$ cat config.mk
export PLATFORM = asap7
export DESIGN_NAME = mem_bus_arbiter
export DESIGN_NICKNAME = d
export VERILOG_FILES = /design/src/rtl/mem_bus_pkg.sv /design/src/rtl/rr_pick.sv /design/src/rtl/mem_bus_arbiter.sv
export SDC_FILE = /design/constraint.sdc
export NUM_CORES = 1
export LEC_CHECK = 0
export BUFFER_PORTS_ARGS = -buffer_cell BUFx2_ASAP7_75t_R
export CAP_MARGIN = 20
export CORE_AREA = 1 1 10.4 12.4
export CORNER = TC
export CTS_CLUSTER_DIAMETER = 40
export DETAILED_ROUTE_END_ITERATION = 7
export DIE_AREA = 0 0 11.4 13.4
export PLACE_DENSITY_LB_ADDON = 0.08
export SKIP_CTS_REPAIR_TIMING = 1
export SLEW_MARGIN = 0
export SYNTH_ARGS = -nofsm -noshare
export SYNTH_HDL_FRONTEND = slang
export SYNTH_SLANG_ARGS = --single-unit
$ cat constraint.sdc
# times in ps, capacitances in fF
create_clock -name CLK -period 275 [get_ports CLK]
set_input_delay 0 -clock CLK [delete_from_list [all_inputs] [get_ports CLK]]
set_output_delay 0 -clock CLK [all_outputs]
set_load 0.5 [all_outputs]
$ cat src/rtl/mem_bus_pkg.sv
// Shared types and constants for the memory bus arbiter: sequencer state encoding,
// requester indices and the default wait-state limit.
package mem_bus_pkg;

  typedef enum logic [1:0] {
    ST_IDLE   = 2'd0,
    ST_ACCESS = 2'd1,
    ST_DONE   = 2'd2
  } state_t;

  localparam int REQ_FETCH = 0;
  localparam int REQ_LS    = 1;
  localparam int REQ_EXT   = 2;

  localparam int WAIT_MAX_DEFAULT = 15;

endpackage

$ cat src/rtl/rr_pick.sv
// Combinational round-robin picker: first asserted request scanning last+1, last+2, ...
// modulo NREQ. Returns the one-hot winner, its binary index and an any-request flag.
module rr_pick #(
  parameter int NREQ = 3
) (
  input  logic [NREQ-1:0] req,
  input  logic [2:0]      last,
  output logic [NREQ-1:0] win,
  output logic [2:0]      win_id,
  output logic            any_req
);

  int              idx;
  logic [NREQ-1:0] req_sh;

  // NOTE: every variable written here gets a default first, so no path can infer a latch.
  always_comb begin
    win     = '0;
    win_id  = '0;
    any_req = 1'b0;
    idx     = 0;
    req_sh  = '0;
    for (int i = 1; i <= NREQ; i++) begin
      idx    = (int'(last) + i) % NREQ;
      req_sh = req >> idx;
      if (!any_req && req_sh[0]) begin
        any_req = 1'b1;
        win_id  = 3'(idx);
      end
    end
    if (any_req) win = NREQ'(1) << win_id;
  end

endmodule

$ cat src/rtl/mem_bus_arbiter.sv
// Round-robin arbiter and access sequencer for the shared memory bus.
// Optional wait-state timeout (bus error) is enabled by defining MEM_BUS_TIMEOUT_EN.
module mem_bus_arbiter
  import mem_bus_pkg::*;
#(
  parameter int NREQ     = 3,
  parameter int AW       = 16,
  parameter int DW       = 16,
  parameter int WAIT_MAX = WAIT_MAX_DEFAULT
) (
  input  logic              CLK,
  input  logic              RESETN,
  input  logic [NREQ-1:0]   REQ,
  input  logic [NREQ-1:0]   REQ_WR,
  input  logic [NREQ*AW-1:0] REQ_ADDR,
  input  logic [NREQ*DW-1:0] REQ_WDATA,
  output logic [NREQ-1:0]   GNT,
  output logic [NREQ-1:0]   ACK,
  output logic              ERR,
  output logic [DW-1:0]     RDATA,
  output logic [2:0]        GNT_ID,
  output logic [AW-1:0]     MEM_ADDR,
  output logic [DW-1:0]     MEM_DOUT,
  output logic              MEM_RD,
  output logic              MEM_WR,
  input  logic [DW-1:0]     MEM_DIN,
  input  logic              MEM_READY
);

  state_t          state, state_nxt;
  logic [2:0]      last, last_nxt;
  logic [NREQ-1:0] gnt_nxt, ack_nxt, pick_oh;
  logic [2:0]      gnt_id_nxt, pick_id;
  logic            any_req;
  logic [AW-1:0]   addr_nxt, sel_addr;
  logic [DW-1:0]   dout_nxt, rdata_nxt, sel_wdata;
  logic            rd_nxt, wr_nxt, sel_wr;

`ifdef MEM_BUS_TIMEOUT_EN
  localparam int CW = $clog2(WAIT_MAX + 1);
  logic [CW-1:0] cnt, cnt_nxt;
  logic          err_q, err_nxt;
  assign ERR = err_q;
`else
  assign ERR = 1'b0;
`endif

  rr_pick #(.NREQ(NREQ)) u_pick (
    .req     (REQ),
    .last    (last),
    .win     (pick_oh),
    .win_id  (pick_id),
    .any_req (any_req)
  );

  assign sel_wr    = |(REQ_WR & pick_oh);
  assign sel_addr  = AW'(REQ_ADDR >> (AW * int'(pick_id)));
  assign sel_wdata = DW'(REQ_WDATA >> (DW * int'(pick_id)));

  always_comb begin
    state_nxt  = state;
    last_nxt   = last;
    gnt_nxt    = GNT;
    gnt_id_nxt = GNT_ID;
    ack_nxt    = ACK;
    addr_nxt   = MEM_ADDR;
    dout_nxt   = MEM_DOUT;
    rd_nxt     = MEM_RD;
    wr_nxt     = MEM_WR;
    rdata_nxt  = RDATA;
`ifdef MEM_BUS_TIMEOUT_EN
    cnt_nxt    = cnt;
    err_nxt    = err_q;
`endif
    case (state)
      ST_IDLE: begin
        rd_nxt = 1'b0;
        wr_nxt = 1'b0;
        if (any_req) begin
          gnt_nxt    = pick_oh;
          gnt_id_nxt = pick_id;
          last_nxt   = pick_id;
          addr_nxt   = sel_addr;
          dout_nxt   = sel_wdata;
          rd_nxt     = ~sel_wr;
          wr_nxt     = sel_wr;
          state_nxt  = ST_ACCESS;
        end
      end
      ST_ACCESS: begin
        if (MEM_READY) begin
          rdata_nxt = MEM_WR ? '0 : MEM_DIN;
          rd_nxt    = 1'b0;
          wr_nxt    = 1'b0;
          ack_nxt   = GNT;
          state_nxt = ST_DONE;
        end
`ifdef MEM_BUS_TIMEOUT_EN
        // READY in the same cycle the limit is hit wins over the timeout.
        else if (cnt == CW'(WAIT_MAX)) begin
          rdata_nxt = '0;
          rd_nxt    = 1'b0;
          wr_nxt    = 1'b0;
          ack_nxt   = GNT;
          err_nxt   = 1'b1;
          state_nxt = ST_DONE;
        end else begin
          cnt_nxt = cnt + CW'(1);
        end
`endif
      end
      ST_DONE: begin
        gnt_nxt   = '0;
        ack_nxt   = '0;
        state_nxt = ST_IDLE;
`ifdef MEM_BUS_TIMEOUT_EN
        cnt_nxt   = '0;
        err_nxt   = 1'b0;
`endif
      end
      default: begin
        gnt_nxt   = '0;
        ack_nxt   = '0;
        rd_nxt    = 1'b0;
        wr_nxt    = 1'b0;
        state_nxt = ST_IDLE;
      end
    endcase
  end

  // NOTE: sequential state uses non-blocking assignments so all registers update together.
  always_ff @(posedge CLK or posedge RESETN) begin
    if (RESETN) begin
      state    <= ST_IDLE;
      last     <= 3'(NREQ - 1);
      GNT      <= '0;
      GNT_ID   <= '0;
      ACK      <= '0;
      RDATA    <= '0;
      MEM_ADDR <= '0;
      MEM_DOUT <= '0;
      MEM_RD   <= 1'b0;
      MEM_WR   <= 1'b0;
`ifdef MEM_BUS_TIMEOUT_EN
      cnt      <= '0;
      err_q    <= 1'b0;
`endif
    end else begin
      state    <= state_nxt;
      last     <= last_nxt;
      GNT      <= gnt_nxt;
      GNT_ID   <= gnt_id_nxt;
      ACK      <= ack_nxt;
      RDATA    <= rdata_nxt;
      MEM_ADDR <= addr_nxt;
      MEM_DOUT <= dout_nxt;
      MEM_RD   <= rd_nxt;
      MEM_WR   <= wr_nxt;
`ifdef MEM_BUS_TIMEOUT_EN
      cnt      <= cnt_nxt;
      err_q    <= err_nxt;
`endif
    end
  end

endmodule

==> results of run 1 <==
-- final timing paths --
check / from / end / slack, ps / depth (start not counted)
setup / recovery: GNT_ID[0] / MEM_ADDR[2] / 4 / 6
hold / removal: REQ_WDATA[4] / MEM_DOUT[4] / -15 / 3
setup reg to reg: GNT_ID[0] / MEM_ADDR[2] / 4 / 6
hold reg to reg: RDATA[6] / RDATA[6] / 69 / 2
max in group asynchronous: RESETN / MEM_ADDR[3] / 195 / 7
min in group asynchronous: RESETN / last[1] / 11 / 6
-- worst min-delay path, delay by kind of cell --
kind / cells / cell delay [ps]
AOI/OAI and AO/OA: 2 / 45
buffers and inverters: 1 / 15
-- report_power, final --
part / total [mW] / leakage (nW) / internal (mW) / switching [mW]
clock network: 0.194 / 2.10 / 0.103 / 0.0916
registers: 0.490 / 10.2 / 0.419 / 0.0717
logic: 0.700 / 43.5 / 0.396 / 0.303
-- per-layer routing --
metal / up-vias / GRT usage, % / share of wire, %
M1: 1930 / - / -
M2: 2561 / 18.9 / 31
M3: 433 / 19.2 / 48
M4: 110 / 3.63 / 12
M5: 0 / 7.67 / 9.4
M6: 0 / 0 / 0
M7: - / 0 / 0
-- sequential cells by signal (all words and copies together), names as in the netlist --
name,flops
MEM_DOUT,16
MEM_WR,1
GNT_ID,2
ACK,3
MEM_ADDR,16
last,1
GNT,3
MEM_RD,1
state,2
RDATA,16
-- logic make-up (layout without fill, tap and decap cells) --
kind of cell	Yosys count	in the layout	share of synthesized area, %
compound gates	103	103	24.0
buf+inv	95	421	11.5
flops	61	61	46.1
other cells	2	63	0.174
simple gates	101	101	18.3
-- area by class of cell --
cell class / instances / share of cell area [%]
tie cells: 63 / 3.46
inverters: 67 / 3.84
flip-flops and latches: 61 / 29.0
clock buffers: 14 / 1.94
clock inverters: 2 / 0.220
well taps: 82 / 3.00
repair buffers: 338 / 31.9
multi-input cells: 204 / 26.6
-- per-stage QoR --
step / setup TNS, ps / power, mW / instances / cell area (µm²)
after global routing: -1.12 / 1.44 / 831 / 79.6
after floorplan: 0 / 0.951 / 423 / 52.8
after global placement: 0 / 1.14 / 674 / 67.6
final: 0 / 1.38 / 831 / 79.6
after detailed placement: 0 / 1.15 / 674 / 67.6
after CTS: 0 / 1.35 / 690 / 69.3
-- layout by cell type (no fill, tap or decap) --
master	instances
AND2x2	3
AND2x4	2
AND2x6	1
AND3x1	48
AO21x1	55
AO21x2	1
AO221x1	2
AO221x2	30
AO222x2	1
AOI21x1	1
BUFx10	2
BUFx2	321
BUFx3	12
BUFx4	9
BUFx4f	1
BUFx6f	7
DFFASRHQNx1	61
INVx1	62
INVx2	3
INVx3	1
INVx4	2
INVx5	1
NAND2x1	3
NAND2x2	1
NOR2x1	34
NOR2x2	1
OA211x2	8
OA31x2	2
OAI21x1	3
OR3x1	6
OR3x2	1
OR4x1	1
TIEHIx1	61
TIELOx1	2
==> results.json, run 1 <==
{
  "status": "finished with violations",
  "violations": "negative hold slack",
  "firstDrtPassIters": 4,
  "fillerInstances": 562,
  "max-slew-margin-rel_pct": 74.2,
  "power_density_nw_per_um2": 17400,
  "cts_tree": "built",
  "synth_area_um2": 50.2,
  "htreeDepth": 3,
  "cp.arrival_ps": 313,
  "cpMaxStageDelayCell": "DFFASRHQNx1",
  "drv_cap": 0,
  "maxSlewViolCount": 0,
  "leakagePower_nw": 55.8,
  "fmax_mhz": 3700,
  "multiInputGateArea_um2": 21.2,
  "path_buf_inv": 2,
  "drt-m2-wl_um": 437,
  "dieHeight_um": 13.4,
  "setup_viol": 0,
  "cp.required_ps": 318,
  "route.m4.wl_um": 164,
  "ys_dominant_reg_cell": "DFFASRHQNx1",
  "wl_per_cell_um": 1.70,
  "grt_pass1_wl_um": 1960,
  "min_path_type": "input port to flip-flop",
  "routed_via_density": 6.06,
  "fin_hold_ws_ps": -15.0,
  "clock_skew_ps": 3.72,
  "fin_ws_ps": 4.42,
  "clkLatencyLatePin_ps": 60,
  "drc_errors": 0,
  "core_area_um2": 103,
  "grt_pass1_vias": 4336,
  "crit_type": "flip-flop to flip-flop",
  "die-area_um2": 153,
  "die_w_um": 11.4,
  "initial_core_util_pct": 48.5,
  "grt_usage_pct": 9.95,
  "routed_wl_um": 1410,
  "critical_path.top_delay_family": "compound AO/OA/AOI/OAI gates",
  "hold_violations": 33,
  "grt_max_degree": 35,
  "cp_cell_sequence": "BUFx3, OA31x2, BUFx4f, AND3x1, AO21x1, AO221x2",
  "antenna_left": 0,
  "synthDistinctLibCells": 29,
  "syn_inst": 362,
  "first_iter_violations": 107,
  "yosys.area.top_type": "DFFASRHQNx1",
  "clkTransAtPathRegs_ps": 21,
  "place_hpwl_um": 1020,
  "start_kind": "flip-flop",
  "place_congestion": 0.553,
  "nets": 865,
  "finish.utilization_pct": 77.0,
  "slowest_delay_ps": 74,
  "ir_worst_vdd_v": 0.00697,
  "root_buffer": "BUFx4",
  "yosys.area.top_type_share_pct": 46.1,
  "clock-sinks": 61,
  "cp_max_fo": 14,
  "numPortBuffers": 178,
  "yosys_warnings": 1,
  "ys_top_cells_by_count": "INVx1, DFFASRHQNx1, AO21x1",
  "synthArstFlopShare_pct": 100,
  "synth_seq_area_share_pct": 46.1,
  "syn_to_final_growth_pct": 58.7,
  "wl_m3_um": 679,
  "rows": 41,
  "seq_area_um2": 23.1,
  "cts-buffers-inserted": 9,
  "post-route-period-util_pct": 98.4,
  "period_needed_ps": 271,
  "end_kind": "flip-flop",
  "yosysMostFrequentCell": "INVx1",
  "ios": 181,
  "dp_slack_ps": 4.97,
  "via_count": 5034,
  "drive_above_1_share_pct": 54.7,
  "ys_seq_elements": 61,
  "overflow": 0,
  "synth_area_leaders": "DFFASRHQNx1, AO21x1, AO221x2, AND3x1, NOR2x1",
  "antenna_cells": 0,
  "clk_path_buf_depth": 2,
  "avgSynthCellArea_um2": 0.139,
  "tightest_slew_ps": 82.5
}
(Power assumes the default switching activity.)
==> inputs of run 2 (changes only) <==
- CORE_AREA: 1 1 10.4 12.4 -> 1 1 10.8 12.9
- CTS_CLUSTER_SIZE: unset -> 8
- DIE_AREA: 0 0 11.4 13.4 -> 0 0 11.8 13.9
- PLACE_DENSITY: unset -> 0.76
- PLACE_DENSITY_LB_ADDON: 0.08 -> unset
==> run 2 against run 1 <==
Against the previous run: the flow still finishes with violations (negative hold slack); global-route usage shrank 0.58 points; combinational power is essentially flat; total power is 0.22% higher; largest cell class unchanged; wire length up 0.50%; sequential power hardly changed; largest power group unchanged; clock skew grew 0.25 ps; cell count rose by 0.36%.
==> results.json, run 2 (synthesis gave the netlist of run 1 again) <==
{
  "status": "finished with violations",
  "violations": "negative hold slack",
  "tightest_slew_ps": 94.8,
  "initial_core_util_pct": 44.2,
  "drv_cap": 0,
  "final_area_um2": 79.7,
  "overflow": 0,
  "grt_max_degree": 35,
  "mostFrequentLayoutCells": "BUFx2, INVx1, DFFASRHQNx1, TIEHIx1, AO21x1",
  "syn_to_final_growth_pct": 58.9,
  "period_needed_ps": 272,
  "final_common_cell": "BUFx2",
  "place_hpwl_um": 1010,
  "power_density_nw_per_um2": 17400,
  "fin_hold_ws_ps": -14.8,
  "start_kind": "flip-flop",
  "post-route-period-util_pct": 99.0,
  "route.m4.wl_um": 192,
  "cts_tree": "built",
  "p_total_mw": 1.39,
  "place_congestion": 0.553,
  "rows": 43,
  "htreeDepth": 3,
  "clk_path_buf_depth": 2,
  "crit_type": "flip-flop to flip-flop",
  "rsz0062_at_grt": "yes",
  "core_area_um2": 113,
  "firstDrtPassIters": 4,
  "dieHeight_um": 13.9,
  "numPortBuffers": 178,
  "fmax_mhz": 3670,
  "maxSlewViolCount": 0,
  "wl_per_cell_um": 1.70,
  "clkTransAtPathRegs_ps": 19,
  "clock_skew_ps": 3.96,
  "cp.required_ps": 317,
  "setup_viol": 0,
  "min_path_type": "input port to flip-flop",
  "antenna_cells": 0,
  "largest_registers": "MEM_ADDR x16, MEM_DOUT x16, RDATA x16",
  "wl_m3_um": 693,
  "grt_pass1_wl_um": 1960,
  "fillerInstances": 560,
  "hold_violations": 33,
  "die-area_um2": 164,
  "drt-m2-wl_um": 422,
  "highest_layer": "M5",
  "via_count": 4980,
  "ios": 181,
  "first_iter_violations": 147,
  "nets": 865,
  "leakagePower_nw": 55.9,
  "drive_above_1_share_pct": 54.7,
  "max-slew-margin-rel_pct": 70.4,
  "routed_wl_um": 1420,
  "grt_usage_pct": 9.37,
  "grt_pass1_vias": 4347,
  "placed_area_um2": 67.5,
  "antenna_left": 0,
  "die_w_um": 11.8,
  "cts-buffers-inserted": 9,
  "end_kind": "flip-flop",
  "ir_worst_vdd_v": 0.00754,
  "clkLatencyLatePin_ps": 61,
  "root_buffer": "BUFx4",
  "drc_errors": 0,
  "cp.arrival_ps": 315,
  "cp_max_fo": 10,
  "clock-sinks": 61,
  "routed_via_density": 5.97
}
-- run 2: cell types whose count changed in the layout (fill, tap and decap cells not counted), sizes merged --
cell,previous run,this run
INV,69,67
BUF,352,353
-- run 2: final timing paths --
path	slack (ps)	start	depth (start not counted)	endpoint
max	3	GNT_ID[0]	6	MEM_ADDR[1]
min	-15	REQ_ADDR[0]	3	MEM_ADDR[0]
max reg2reg	3	GNT_ID[0]	6	MEM_ADDR[1]
min reg2reg	69	RDATA[0]	2	RDATA[0]
max in group asynchronous	216	RESETN	6	MEM_DOUT[10]
min in group asynchronous	11	RESETN	6	GNT[1]
-- run 2: worst max-delay path, cell delays in order (launching register included) --
cell and delay (ps):
DFFASRHQNx1 74, BUFx3 32, OA31x2 40, BUFx3 31
AND3x1 27, AO21x1 18, AO221x2 28
-- run 2: report_power, final --
group          internal [mW]  switching [mW]
Sequential             0.419          0.0710
Clock                  0.111          0.0857
Combinational          0.396           0.304
Total                  0.927           0.461
-- run 2: cell type report --
cell class                 instances  area (µm²)  share of cell area [%]
sequential                        61        23.1                    29.0
inverter                          67        3.06                    3.84
tie                               63        2.76                    3.46
timing repair buffer             338        25.3                    31.8
multi-input combinational        204        21.2                    26.6
tap                               86        2.51                    3.15
clock buffer                      15        1.72                    2.16
-- run 2: routing by layer --
layer	vias up	GRT usage, %
M1	1929	-
M2	2555	17.5
M3	392	17.9
M4	104	5.25
M5	0	5.85
M6	0	0
M7	-	0
-- run 2: per-stage QoR --
step	setup slack, ps	TNS (ps)	std cells	util, %
4_1_cts	-2.42	-3.56	692	61.0
5_1_grt	-1.68	-6.44	834	70.3
3_5_place_dp	-2.46	-2.46	677	59.5
6_report	2.86	0	834	70.3
3_3_place_gp	2.76	0	677	59.5
2_1_floorplan	23.0	0	423	-
==> inputs of run 3 (changes only) <==
- HOLD_SLACK_MARGIN: unset -> 2.0
==> run 3 against run 2 <==
Against the previous run: the run still ends with negative hold slack unresolved; global-route usage stayed put; final area unchanged; via count grew 0.46%; critical path depth stayed put; register-to-register slack about the same; largest power group unchanged.
==> results.json, run 3 (synthesis gave the netlist of run 1 again) <==
{
  "internal-power_mw": 0.927,
  "place_congestion": 0.553,
  "drv_cap": 0,
  "period_needed_ps": 272,
  "seq_power_share_pct": 35.3,
  "final_area_um2": 79.7,
  "maxSlewViolCount": 0,
  "cp_cell_sequence": "BUFx3, OA31x2, BUFx3, AND3x1, AO21x1, AO221x2",
  "gr-usage-m4_pct": 5.25,
  "grt_pass1_wl_um": 1960,
  "grt.busiest_layer": "M3",
  "grtUsagem2_pct": 17.5,
  "cp_common_cell": "BUFx3",
  "post-route-period-util_pct": 98.8,
  "fin_hold_ws_ps": -14.8,
  "crit_type": "flip-flop to flip-flop",
  "via_count": 5003,
  "grt_usage_pct": 9.37,
  "route.m4.wl_um": 192,
  "ir_worst_vdd_v": 0.00754,
  "largest_registers": "MEM_ADDR x16, MEM_DOUT x16, RDATA x16",
  "clock-sinks": 61,
  "gr-usage-m3_pct": 17.9,
  "core_area_um2": 113,
  "wl_m3_um": 703,
  "place_hpwl_um": 1010,
  "rows": 43,
  "mostFrequentLayoutCells": "BUFx2, INVx1, DFFASRHQNx1, TIEHIx1, AO21x1",
  "status": "finished with violations",
  "rrSetupSlack_ps": 3,
  "htreeDepth": 3,
  "fillerInstances": 557,
  "hold_violations": 33,
  "grt_pass1_vias": 4347,
  "syn_to_final_growth_pct": 58.9,
  "clockPowerShare_pct": 14.2,
  "leakagePower_nw": 55.9,
  "drt-m2-wl_um": 424,
  "cp.required_ps": 317,
  "setup_viol": 0,
  "first_iter_violations": 150,
  "root_buffer": "BUFx4",
  "routed_wl_um": 1430,
  "end_kind": "flip-flop",
  "p_switching_mw": 0.462,
  "violations": "negative hold slack",
  "rsz0062_at_grt": "yes",
  "min_path_type": "input port to flip-flop",
  "routed_via_density": 6.00,
  "overflow": 0,
  "placed_area_um2": 67.5,
  "fmax_mhz": 3680,
  "nets": 865,
  "cp_max_fo": 10,
  "cpMaxStageDelayCell": "DFFASRHQNx1",
  "cp.arrival_ps": 314,
  "numPortBuffers": 178,
  "die_w_um": 11.8,
  "drc_errors": 0,
  "path_buf_inv": 2,
  "power_frac_comb_pct": 50.5,
  "ios": 181,
  "slowest_delay_ps": 74,
  "critical_path.top_delay_family": "compound AO/OA/AOI/OAI gates",
  "power_density_nw_per_um2": 17400,
  "antenna_cells": 0,
  "final_common_cell": "BUFx2",
  "clock_skew_ps": 3.97,
  "clkLatencyLatePin_ps": 61,
  "max-slew-margin-rel_pct": 70.2,
  "firstDrtPassIters": 4,
  "antenna_left": 0,
  "swShare_pct": 33.2,
  "clk_path_buf_depth": 2,
  "tightest_slew_ps": 95.5,
  "drive_above_1_share_pct": 54.7,
  "cts-buffers-inserted": 9,
  "initial_core_util_pct": 44.2,
  "wl_per_cell_um": 1.71,
  "start_kind": "flip-flop",
  "grt_max_degree": 35,
  "die-area_um2": 164,
  "clkTransAtPathRegs_ps": 19,
  "cts_tree": "built",
  "dieHeight_um": 13.9
}
==> run 3: cell counts in the layout (fill, tap and decap cells not counted) <==
No cell type changed its count.
==> run 3: power by group through the flow <==
stage	clock (mW)	sequential, mW	combinational [mW]
3_5_place_dp	0	0.495	0.655
5_1_grt	0.208	0.496	0.737
4_1_cts	0.199	0.490	0.657
2_1_floorplan	0	0.486	0.465
6_report	0.197	0.490	0.701
3_3_place_gp	0	0.494	0.647
==> run 3: cell type report <==
cell class,instances,area [µm²],area share (%)
Inverter,67,3.06,3.84
Tap cell,86,2.51,3.15
Clock buffer,15,1.72,2.16
Multi-Input combinational cell,204,21.2,26.6
Timing Repair Buffer,338,25.3,31.8
Tie cell,63,2.76,3.46
Sequential cell,61,23.1,29.0
==> run 3: path summary, 6_finish.rpt <==
| path | from | end | cells past startpoint |
|---|---|---|---|
| setup / recovery | GNT_ID[0] | MEM_ADDR[1] | 6 |
| hold / removal | REQ_ADDR[0] | MEM_ADDR[0] | 3 |
| setup reg to reg | GNT_ID[0] | MEM_ADDR[1] | 6 |
| hold reg to reg | RDATA[0] | RDATA[0] | 2 |
| max in group asynchronous | RESETN | MEM_DOUT[10] | 6 |
| min in group asynchronous | RESETN | GNT[1] | 6 |
==> run 3: per-layer routing <==
| metal | vias to the layer above | part of all wire [%] |
|---|---|---|
| M1 | 1929 | - |
| M2 | 2579 | 30 |
| M3 | 392 | 49 |
| M4 | 103 | 13 |
| M5 | 0 | 7.7 |
| M6 | 0 | 0 |
| M7 | - | 0 |
==> run 3: worst register-to-register path, stage by stage (launching register included) <==
cell and delay [ps]:
DFFASRHQNx1 74, BUFx3 33, OA31x2 40, BUFx3 32
AND3x1 30, AO21x1 18, AO221x2 28
==> run 3: metrics by stage <==
stage	TNS, ps	setup WS, ps	util, %	instances	total power [mW]
floorplan	0	23.0	-	423	0.951
global placement	0	2.76	59.5	677	1.14
detailed placement	-2.46	-2.46	59.5	677	1.15
CTS	-3.56	-2.42	61.0	692	1.35
global route	-6.44	-1.68	70.3	834	1.44
finish	0	3.26	70.3	834	1.39
